**config.mk**
```make
export PLATFORM = asap7
export DESIGN_NAME = sync_updown_modulo_counter
export DESIGN_NICKNAME = d
export VERILOG_FILES = /design/src/rtl/sync_updown_modulo_counter.sv
export SDC_FILE = /design/constraint.sdc
export NUM_CORES = 1
export LEC_CHECK = 0
export BUFFER_PORTS_ARGS = -buffer_cell BUFx2_ASAP7_75t_R
export CORE_MARGIN = 0.5
export CORE_UTILIZATION = 62
export CORNER = TC
export DETAILED_ROUTE_END_ITERATION = 12
export PLACE_DENSITY = 0.88
export SLEW_MARGIN = 20
export SYNTH_ARGS = -nofsm -noshare
export SYNTH_HDL_FRONTEND = slang
export SYNTH_SLANG_ARGS = --single-unit
```
**constraint.sdc**
```tcl
# times in ps, capacitances in fF
create_clock -name clk -period 620 [get_ports clk]
set_clock_uncertainty 5 [all_clocks]
set_input_delay 31 -clock clk [delete_from_list [all_inputs] [get_ports clk]]
set_output_delay 31 -clock clk [all_outputs]
set_load 5 [all_outputs]
```
**src/rtl/sync_updown_modulo_counter.sv**
```systemverilog
// Parametrised up/down modulo counter: runtime modulus, load, enable, wrap/saturate.
// Optional sticky boundary flag (ovf_sticky/ovf_clr) when UDC_OVF_STICKY_EN is defined.
module sync_updown_modulo_counter #(
  parameter int unsigned WIDTH    = 8,
  parameter bit          SATURATE = 1'b0,
  parameter int unsigned RST_VAL  = 0
) (
  input  logic             clk,
  input  logic             rst,
  input  logic             load_en,
  input  logic [WIDTH-1:0] data,
  input  logic             en,
  input  logic             up_down,
  input  logic [WIDTH-1:0] max_val,
`ifdef UDC_OVF_STICKY_EN
  input  logic             ovf_clr,
  output logic             ovf_sticky,
`endif
  output logic [WIDTH-1:0] q,
  output logic             tc,
  output logic             wrap
);

  localparam logic [WIDTH-1:0] RST_Q = WIDTH'(RST_VAL);

  logic [WIDTH-1:0] q_next;
  logic             wrap_next;

  // Limit comparisons happen before any +/-1, so the arithmetic never leaves WIDTH bits.
  always_comb begin
    // NOTE: defaults first so every path assigns q_next/wrap_next and no latch is inferred.
    q_next    = q;
    wrap_next = 1'b0;
    if (load_en) begin
      q_next = (data > max_val) ? max_val : data;
    end else if (en) begin
      if (up_down) begin
        if (q >= max_val) begin
          q_next    = SATURATE ? max_val : '0;
          wrap_next = 1'b1;
        end else begin
          q_next = q + 1'b1;
        end
      end else begin
        if (q > max_val) begin
          // Limit was lowered below the current count: pull back without flagging an event.
          q_next = max_val;
        end else if (q == '0) begin
          q_next    = SATURATE ? '0 : max_val;
          wrap_next = 1'b1;
        end else begin
          q_next = q - 1'b1;
        end
      end
    end
  end

  // NOTE: state registers use non-blocking assignments so all flops update together.
  always_ff @(posedge clk) begin
    if (rst) begin
      q    <= RST_Q;
      wrap <= 1'b0;
    end else begin
      q    <= q_next;
      wrap <= wrap_next;
    end
  end

`ifdef UDC_OVF_STICKY_EN
  // A boundary event on the same edge as a clear keeps the flag set.
  always_ff @(posedge clk) begin
    if (rst)            ovf_sticky <= 1'b0;
    else if (wrap_next) ovf_sticky <= 1'b1;
    else if (ovf_clr)   ovf_sticky <= 1'b0;
  end
`endif

  assign tc = up_down ? (q >= max_val) : (q == '0);

endmodule
```
==> summary.txt, run 1 <==
Clocking
  • Clock Sinks: 9
  • Setup repair bufs after CTS: 0
  • Clock transition at the registers of the reported paths: 19 ps
  • Clk Latency, worst-skew pair: between 30 and 40 ps
  • Longest Clk Path Bufs: 2
  • TritonCTS clock tree: built
  • Clk root buf: BUFx2
  • CTS Buf Count: 3
  • Cts hold-fix bufs: 0
  • # resized after CTS: 0
  • H-tree levels: 1

Synth
  • Primary FF master, synth: DFFHQNx1
  • Yosys reg bits: 9
  • Most frequent cell after synthesis: AO21x1
  • Synth Instances: 201
  • Synth warnings: 1
  • Top post-synthesis cells by area: DFFHQNx1, AO21x1, XNOR2x2
  • Sequential area share after synthesis: a little under an eighth
  • Mapped Nets: 222
  • Synth area leader: DFFHQNx1
  • Synth cell count leaders: AO21x1, INVx1, XNOR2x2
  • Synth top area share: 11.5%
  • Synth unique cells: 39
  • Mean Syn Cell Area: 0.113 µm²
  • Post-synthesis async set-or-reset flop share: 0%
  • Synthesized cell area: 22.8 µm²

Layout
  • Final #Nets: 244
  • Fin cells: 266
  • Syn-to-layout area delta: 9.66%
  • Antenna cells: 0
  • Fillers: 191
  • Area occupied by multi-input gates: 17.4 µm²
  • Layout cell share with drive strength beyond 1: 46.8%
  • Register area: 2.62 µm²

Run status
  • Status: completed

Route
  • DR vias: 1874
  • Detailed-route DRC error count: 0
  • Final WL: between 400 and 500 µm
  • Detail Route Antenna Nets: 0
  • Wire per inst: approximately 1.7 µm
  • Initial DRC count: 53
  • Vias per cell: 7.05
  • First-pass iteration count of the detailed router: 4

Pwr
  • Cell Int Power: 0.0000569 W
  • Leakage: 19.5 nW
  • Part of the power in registers: 25.7%
  • Clock network fraction of design power: 13.1%
  • P_sw: 0.0000410 W
  • Net Sw Frac: 41.9%
  • Comb pwr share: around three fifths
  • Power per Cell Area: 3920 mW/mm²
  • Worst VDD drop: 1.03 mV

Global routing
  • Global Route Usage Sum: ~11%
  • M2 GRT Util: 27.0%
  • Gr busiest metal: M2
  • Vias in the first global route: 1706
  • M4 Usage GRT: ~1.6%
  • First-pass GRT wire length: 727 µm
  • M3 GRT Util: 23.8%
  • Gr ovfl total: 0
  • Largest net degree at the start of global routing: 14

Hold path
  • Hold EP: q[4]
  • WHS Path Cells: 3
  • Worst hold start: rst
  • Hold Path Class: primary input to register

Place
  • Inst Count DP: 262
  • Global placement routability congestion: just under 0.5
  • Port Buf Inserts: 30
  • Hpwl dp: roughly 360 µm

STA
  • Final hold viol count: 0
  • Setup repair after global routing missed its margin: no
  • Tightest Pin Transition: approximately 100 ps
  • Pins over their slew limit: 0
  • Slew HR: 67.9%
  • Fmax achieved: 2.73 GHz
  • Endpoints failing setup: 0
  • Fin crit share: 59.0%
  • Final min period: 366 ps
  • Setup TNS: 0 ps

Floorplan
  • Row cnt: 22
  • Area of the core: 35.6 µm²
  • Starting density of the core: about 64%
  • Chip height: a little over 7 µm
  • Chip Width: roughly 7.1 µm
  • # IOs: 31
  • Die area: 49.9 µm²

Worst setup path
  • Crit path max fanout: 11
  • Worst r2r path cells: 6
  • CP Capture Type: output port
  • WP data required: 584 ps
  • Critical setup path kind: register to output port
  • Worst R2R End: q[1]
  • CP arrival: 330 ps
  • Startpoint types: register
  • FF-to-FF setup slack: 263 ps
  • RR Startpoint: q[6]

Flow run
  • Max Cap Viol: 0
[through the flow]
step                power [W]  hold WS [ps]  setup slack, ps  utilization [%]  cell area, µm²
finish              0.0000980          27.5              254             70.2            25.0
global route         0.000101          27.6              244             70.2            25.0
CTS                 0.0000976          26.1              255             70.2            25.0
detailed placement  0.0000853          70.3              262             69.4            24.7
global placement    0.0000849          69.2              270             69.4            24.7
floorplan           0.0000801          51.7              318                -            22.8
[sequential cells by signal, indices dropped and copies added, names as in the netlist]
register and flops:
wrap 1, q 8
[worst max path at each step]
stage	end	slack [ps]	start	depth (start not counted)
2_1_floorplan	q[0]	318	q[6]	9
3_3_place_gp	q[2]	270	q[6]	6
3_5_place_dp	q[1]	262	q[6]	6
4_1_cts	tc	255	q[0]	6
5_1_grt	tc	244	q[0]	6
6_report	tc	254	q[0]	6
[final cells by class]
cell class	instances	area share, %
Multi-Input combinational cell	152	69.6
Sequential cell	9	10.5
Timing Repair Buffer	30	8.75
Tap cell	44	5.13
Inverter	27	4.90
Clock buffer	4	1.17
[metal layers]
| layer | vias to the layer above | wire length, µm |
|---|---|---|
| M6 | 0 | 0 |
| M1 | 740 | - |
| M2 | 988 | 162 |
| M5 | 0 | 10 |
| M7 | - | 0 |
| M3 | 125 | 221 |
| M4 | 21 | 47 |
[power groups by stage]
stage          sequential, W  combinational, W  clock [W]
2_1_floorplan      0.0000218         0.0000583          0
3_3_place_gp       0.0000256         0.0000593          0
3_5_place_dp       0.0000258         0.0000595          0
4_1_cts            0.0000252         0.0000597  0.0000128
5_1_grt            0.0000255         0.0000621  0.0000135
6_report           0.0000252         0.0000600  0.0000128
[worst max-delay path, stage by stage, from the launching register on]
cell	delay (ps)
DFFHQNx1	83
OA211x2	58
OR4x2	49
AO21x1	28
AND2x4	29
NOR2x2	13
BUFx2	28
[layout by cell type (no fill, tap or decap)]
cell type | synthesis | layout
XOR2x2 | 4 | 4
OAI21x1 | 3 | 3
MAJx2 | 1 | 1
OA22x2 | 2 | 2
INVx2 | 3 | 3
AND2x2 | 9 | 9
AO21x1 | 27 | 27
OR2x4 | 2 | 2
AO221x1 | 4 | 4
AO22x2 | 4 | 4
AO32x1 | 1 | 1
OR2x2 | 9 | 9
OAI22x1 | 7 | 7
OA222x2 | 1 | 1
OA21x2 | 6 | 6
AO31x2 | 1 | 1
XNOR2x1 | 4 | 4
AOI22x1 | 1 | 1
INVx1 | 24 | 24
AND2x4 | 1 | 1
BUFx2 | 0 | 34
NAND2x1 | 8 | 8
NOR2x2 | 1 | 1
OR4x1 | 2 | 2
AO211x2 | 1 | 1
OR3x1 | 3 | 3
AO22x1 | 1 | 1
OA211x2 | 9 | 9
OR4x2 | 2 | 2
AND4x1 | 1 | 1
OR5x1 | 2 | 2
XNOR2x2 | 12 | 12
AND3x1 | 8 | 8
MAJx3 | 2 | 2
NOR2x1 | 8 | 8
AOI21x1 | 5 | 5
DFFHQNx1 | 9 | 9
[cells by family (layout without fill, tap and decap cells)]
kind of cell,Yosys count,in the layout,synth area share [%]
adder cells (fa/ha/maj),3,3,1.85
XOR/XNOR,20,20,14.3
flip-flops,9,9,11.5
AND/OR/NAND/NOR,56,56,23.0
AO/OA/AOI/OAI,73,73,37.1
buffers and inverters,40,61,12.2
No activity file was read; power rests on OpenSTA's default activity.
==> run 2, diff against run 1 <==
ABC_AREA = 1   (was not set)
CORE_UTILIZATION = 53   (was 62)
PLACE_DENSITY = 0.79   (was 0.88)
clock period = 315 ps   (was 620 ps; I/O delays follow)
==> summary.txt, run 2 <==
Pwr
  • Part of the power in registers: 19.0% (-6.7 points)
  • Comb pwr share: 69.1% (+7.9 points)
  • Worst VDD drop: 1.72 mV (+67%)
  • Clock network fraction of design power: 11.9% (-1.2 points)
  • Power per Cell Area: 6930 mW/mm² (+77%)
  • P_sw: 0.000109 W (+170%)
  • Net Sw Frac: 48.3% (+6.4 points)
  • Cell Int Power: 0.000117 W (+110%)
  • Leakage: 25.1 nW (+29%)

Synth
  • Synth area leader: AOI21x1
  • Most frequent cell after synthesis: AOI21x1
  • Synth unique cells: 28 (-28%)
  • Post-synthesis async set-or-reset flop share: 0% (unchanged)
  • Synth warnings: 1 (unchanged)
  • Primary FF master, synth: DFFHQNx1
  • Mean Syn Cell Area: 0.111 µm² (-2.2%)
  • Yosys reg bits: 9 (unchanged)
  • Mapped Nets: 283 (+27%)
  • Synth top area share: 15.3% (+3.7 points)
  • Synthesized cell area: 29.1 µm² (+27%)
  • Sequential area share after synthesis: 9.03% (-2.5 points)
  • Synth Instances: 262 (+30%)
  • Synth cell count leaders: AOI21x1, NOR2x1, OAI21x1
  • Top post-synthesis cells by area: AOI21x1, OAI21x1, XOR2x2

STA
  • Setup TNS: 0 ps (unchanged)
  • Tightest Pin Transition: 147 ps (+44.7 ps)
  • Fin crit share: 99.0%
  • Slew HR: 53.9% (-14 points)
  • Final min period: 312 ps
  • Endpoints failing setup: 0 (unchanged)
  • Pins over their slew limit: 0 (unchanged)
  • Final hold viol count: 0 (unchanged)
  • Fmax achieved: about 3.2 GHz
  • Setup repair after global routing missed its margin: yes

Global routing
  • M4 Usage GRT: 1.57% (-0.038 points)
  • Gr busiest metal: M2
  • Vias in the first global route: 2080 (+22%)
  • First-pass GRT wire length: 883 µm (+21%)
  • M2 GRT Util: 22.9% (-4.0 points)
  • Largest net degree at the start of global routing: 16 (+2)
  • Gr ovfl total: 0 (unchanged)
  • Global Route Usage Sum: 10.1% (-1.4 points)
  • M3 GRT Util: 21.4% (-2.4 points)

Worst setup path
  • Critical setup path kind: register to output port
  • CP arrival: 291 ps (-38 ps)
  • Crit path max fanout: 6 (-5)
  • Worst r2r path cells: 10 (+4)
  • CP Capture Type: output port
  • CP max stage cell: DFFHQNx2
  • Startpoint types: register
  • Critical Path, Cell by Cell: XNOR2x1 > NOR2x1 > AOI21x1 > OAI21x1 > NOR2x2 > AOI21x1 > BUFx2
  • RR Startpoint: q[7]
  • WP data required: 294 ps (-290 ps)
  • Most numerous cell on the critical path: AOI21x1
  • FF-to-FF setup slack: 12 ps (-250 ps)
  • Worst path max stage delay: 83 ps (about the same)
  • Worst R2R End: q[1]

Layout
  • Final #Nets: 319 (+31%)
  • Layout cell share with drive strength beyond 1: 34.7% (-12 points)
  • Antenna cells: 0 (unchanged)
  • Most common cell after layout, fill and taps aside: AOI21x1
  • Largest register FFs: 8 (unchanged)
  • Biggest register: q
  • Final core utilization: 60.9% (-9.3 points)
  • Syn-to-layout area delta: 12.2%
  • Top Registers: q: 8 flops, wrap: 1 flops
  • Most frequent cells in the layout: AOI21x1, BUFx2, NOR2x1, OAI21x1

Place
  • Port Buf Inserts: 30 (unchanged)
  • Global placement routability congestion: 0.535 (+9.2%)
  • Hpwl dp: 442 µm (+23%)

Clocking
  • Clk root buf: BUFx2
  • H-tree levels: 1 (unchanged)
  • Longest Clk Path Bufs: 2 (unchanged)
  • CTS Buf Count: 3 (unchanged)
  • Clock transition at the registers of the reported paths: 22 ps (+3 ps)
  • TritonCTS clock tree: built
  • Clk Latency, worst-skew pair: 41 ps (+2 ps)
  • Clock Sinks: 9 (unchanged)

Hold path
  • WHS Path Cells: 3 (unchanged)
  • Hold Path Class: primary input to register
  • Hold EP: wrap
  • Worst hold start: en

Floorplan
  • Starting density of the core: 54.3% (-9.8 points)
  • Chip Width: 8.40 µm (+19%)
  • Die area: 70.6 µm² (+42%)
  • # IOs: 31 (unchanged)
  • Row cnt: 27 (+23%)
  • Chip height: 8.40 µm (+19%)
  • Area of the core: 53.5 µm² (+50%)

Route
  • Detailed-route DRC error count: 0 (unchanged)
  • Final WL: 522 µm (+18%)
  • DR vias: 2153 (+15%)
  • Detail Route Antenna Nets: 0 (unchanged)
  • Initial DRC count: 23 (-57%)
  • Vias per cell: 6.13 (-13%)
  • Wire per inst: 1.49 µm (-10%)
  • First-pass iteration count of the detailed router: 2 (-2)

Run status
  • Status: completed

Flow run
  • Max Cap Viol: 0 (unchanged)
==> run 2: changes by cell type after synthesis, sizes merged, moves of 6 or more <==
cell	delta
NOR2	+24
AO21	-18
OAI21	+27
INV	+9
NAND2	+25
XNOR2	-12
OA211	-9
AOI21	+33
OR2	-8
BUF	+6
OAI22	-7
XOR2	+16
==> run 2: cells by family (layout without fill, tap and decap cells) <==
group	count (synthesis)	after routing	synth area share, %
AO/OA/AOI/OAI	79	79	30.7
XOR/XNOR	24	24	13.6
adder cells (fa/ha/maj)	4	4	1.81
buffers and inverters	55	90	14.5
flip-flops	9	9	9.03
AND/OR/NAND/NOR	91	91	30.4
==> run 2: how the worst max path moves through the flow <==
stage / end / cells after the start / startpoint
2_1_floorplan: wrap / 9 / q[4]
3_3_place_gp: q[5] / 10 / q[2]
3_5_place_dp: q[6] / 10 / q[2]
4_1_cts: tc / 7 / q[2]
5_1_grt: tc / 8 / q[5]
6_report: tc / 7 / q[2]
==> run 2: cell type report <==
cell class / instances / area, µm²
repair buffers: 50 / 4.02
flip-flops and latches: 9 / 2.65
clock buffers: 4 / 0.292
multi-input cells: 198 / 22.4
inverters: 36 / 1.69
fillers: 315 / 20.9
well taps: 54 / 1.57
==> run 2: worst max-delay path, delay by kind of cell, from the launching register on <==
family,cells,cell delay (ps)
XOR/XNOR,1,32
AND/OR/NAND/NOR,2,40
AO/OA/AOI/OAI,3,63
buffers and inverters,1,31
flip-flops,1,83
==> run 2: power groups by stage <==
| stage | clock [W] | combinational (W) | sequential [W] |
|---|---|---|---|
| after floorplan | 0 | 0.000138 | 0.0000407 |
| after global placement | 0 | 0.000150 | 0.0000438 |
| after detailed placement | 0 | 0.000151 | 0.0000439 |
| after CTS | 0.0000269 | 0.000154 | 0.0000427 |
| after global routing | 0.0000282 | 0.000163 | 0.0000431 |
| final | 0.0000268 | 0.000156 | 0.0000429 |
==> run 2: metal layers <==
metal,routed length (µm),vias up,part of all wire [%]
M1,-,889,-
M3,270,113,52
M2,199,1129,38
M5,12,0,2.3
M6,0,0,0
M4,39,22,7.5
M7,0,-,0
==> run 2: repair_timing <==
item / 4_1_cts / 5_1_grt
gates cloned: 0 / 0
hold endpoints to repair: 2 / 0
setup endpoints to repair: 1 / 3
pin swaps: 0 / 1
resized for setup: 2 / 1
hold buffers: 2 / 0
setup buffers: 3 / 2
==> run 2: per-stage QoR <==
step | std cells | hold WS (ps) | instance area (µm²) | setup slack [ps] | total power [W]
4_1_cts | 349 | 5.66 | 32.2 | 1.90 | 0.000223
6_report | 351 | 5.92 | 32.6 | 3.07 | 0.000226
2_1_floorplan | 262 | 14.4 | 29.1 | 26.3 | 0.000179
3_3_place_gp | 340 | 35.7 | 31.5 | 19.7 | 0.000194
3_5_place_dp | 340 | 36.0 | 31.5 | 17.6 | 0.000195
5_1_grt | 351 | 5.51 | 32.6 | -6.51 | 0.000234
==> run 3, diff against run 2 <==
==> constraint.sdc (replaced) <==
# times in ps, capacitances in fF
create_clock -name clk -period 315 [get_ports clk]
set_clock_uncertainty 5 [all_clocks]
set_input_delay 78.75 -clock clk [delete_from_list [all_inputs] [get_ports clk]]
set_output_delay 78.75 -clock clk [all_outputs]
set_load 5 [all_outputs]
==> summary.txt, run 3 (synthesized netlist as in run 2, its figures left out) <==
Run status
  • Status: complete, but fails checks
  • Failing checks: negative setup slack

Pwr
  • P_sw: 0.000112 W (+2.5%)
  • Total power: 0.000242 W (+7.2%)
  • Part of the power in registers: 18.4% (-0.6 points)
  • Comb pwr share: 71.3% (+2.2 points)
  • Worst VDD drop: 1.36 mV (-21%)
  • Clock network fraction of design power: 10.3% (-1.6 points)
  • Power per Cell Area: 6720 mW/mm² (-3.0%)
  • Leakage: 30.0 nW (+19%)
  • Cell Int Power: 0.000130 W (+12%)
  • Net Sw Frac: 46.2% (-2.1 points)

Layout
  • Biggest register: q
  • Layout cell share with drive strength beyond 1: 42.8% (+8.1 points)
  • Syn-to-layout area delta: 24.0%
  • Antenna cells: 0 (unchanged)
  • Top Registers: q: 8 flops, wrap: 1 flops
  • Most common cell after layout, fill and taps aside: BUFx3
  • Most frequent cells in the layout: BUFx3, AOI21x1, BUFx2
  • Final core utilization: 67.3% (+6.4 points)
  • Largest register FFs: 8 (unchanged)
  • Final #Nets: 354 (+11%)

Global routing
  • Gr ovfl total: 0 (unchanged)
  • First-pass GRT wire length: 951 µm (+7.7%)
  • Vias in the first global route: 2223 (+6.9%)
  • Global Route Usage Sum: 10.9% (+0.79 points)
  • Largest net degree at the start of global routing: 16 (unchanged)

Worst setup path
  • Worst path depth: 8 (+1)
  • CP arrival: 269 ps (-23 ps)
  • Startpoint types: register
  • Critical Path, Cell by Cell: XOR2x1 > NAND2x1 > INVx2 > NAND2x2 > OAI21x1 > NOR2x2 > AOI21x1 > BUFx3
  • Worst r2r path cells: 11 (+1)
  • CP Capture Type: output port
  • Worst path max stage delay: 79 ps (-4 ps)
  • Crit path max fanout: 5 (-1)
  • CP max stage cell: DFFHQNx2
  • Buf/Inv on CP: 2 (+1)
  • WP data required: 231 ps (-63 ps)
  • Critical setup path kind: register to output port
  • CP top delay family: flip-flops

Flow run
  • Max Cap Viol: 0 (unchanged)

Route
  • Wire per inst: 1.44 µm (-3.5%)
  • Detailed-route DRC error count: 0 (unchanged)
  • Initial DRC count: 7 (-70%)
  • DR vias: 2273 (+5.6%)
  • Vias per cell: 5.89 (-4.0%)
  • Final WL: 554 µm (+6.1%)
  • First-pass iteration count of the detailed router: 4 (+2)
  • Detail Route Antenna Nets: 0 (unchanged)

STA
  • Hold WS: 54.4 ps (+48.5 ps)
  • Pins over their slew limit: 0 (unchanged)
  • Final hold viol count: 0 (unchanged)
  • Fin crit share: 112% (+13 points)
  • Endpoints failing setup: 1 (+1)
  • Slew HR: 55.7% (+1.8 points)
  • Setup slack after layout: -37.4 ps (-40.4 ps)
  • Setup repair after global routing missed its margin: yes
  • Fmax achieved: 2.84 GHz (-11%)
  • Tightest Pin Transition: 142 ps (-5.67 ps)
  • Final min period: 352 ps (+40.4 ps)

Floorplan
  • Starting density of the core: 54.3% (unchanged)
  • # IOs: 31 (unchanged)
  • Row cnt: 27 (unchanged)
  • Die area: 70.6 µm² (unchanged)
  • Chip Width: 8.40 µm (unchanged)
  • Area of the core: 53.5 µm² (unchanged)
  • Chip height: 8.40 µm (unchanged)

Place
  • Post-place setup slack: -22.8 ps (-40.4 ps)
  • Global placement routability congestion: 0.526 (-1.6%)
  • Port Buf Inserts: 30 (unchanged)
  • Hpwl dp: 493 µm (+11%)

Clocking
  • TritonCTS clock tree: built
  • Cts hold-fix bufs: 0 (-2)
  • Clock transition at the registers of the reported paths: 19 ps (-3 ps)
  • H-tree levels: 1 (unchanged)
  • Clk root buf: BUFx2
  • Clk Latency, worst-skew pair: 39 ps (-2 ps)
  • CTS Buf Count: 3 (unchanged)
  • Clock Sinks: 9 (unchanged)
  • Longest Clk Path Bufs: 2 (unchanged)

Hold path
  • WHS Path Cells: 2 (-1)
  • Hold Path Class: primary input to register
-- run 3: worst paths after layout --
path,startpoint,endpoint,slack (ps)
worst min register to register,q[3],q[3],84
worst max register to register,q[5],q[2],10
worst min-delay path,en,wrap,54
worst max-delay path,q[5],tc,-37
-- run 3: power by group through the flow --
stage	Sequential, W	Combinational [W]	Clock (W)
3_3_place_gp	0.0000455	0.000164	0
5_1_grt	0.0000449	0.000181	0.0000257
6_report	0.0000446	0.000173	0.0000249
4_1_cts	0.0000445	0.000170	0.0000248
2_1_floorplan	0.0000407	0.000141	0
3_5_place_dp	0.0000456	0.000167	0
-- run 3: area by class of cell --
type | count | area [µm²]
multi-input cells | 198 | 22.5
fillers | 322 | 17.5
repair buffers | 85 | 7.30
flip-flops and latches | 9 | 2.68
inverters | 36 | 1.71
well taps | 54 | 1.57
clock buffers | 4 | 0.292
-- run 3: per-stage QoR --
stage / cells / instance area, µm² / setup TNS, ps
after CTS: 384 / 35.5 / -39.8
after global placement: 377 / 34.9 / -124
after detailed placement: 377 / 34.9 / -159
final: 386 / 36.0 / -37.4
after floorplan: 262 / 29.8 / -13.8
after global routing: 386 / 36.0 / -45.9
-- run 3: timing repair --
item / in CTS / in global routing
gates resized for setup: 6 / 4
pin swaps: 6 / 5
endpoints found under the setup margin: 1 / 9
setup buffers: 3 / 2
-- run 3: metal layers --
metal  global-route usage, %  vias up  wire, µm
M1                         -      961         -
M2                      26.0     1202       221
M3                      23.2       96       290
M4                     0.723       14        32
M5                      1.95        0        10
M6                         0        0         0
M7                         0        -         0
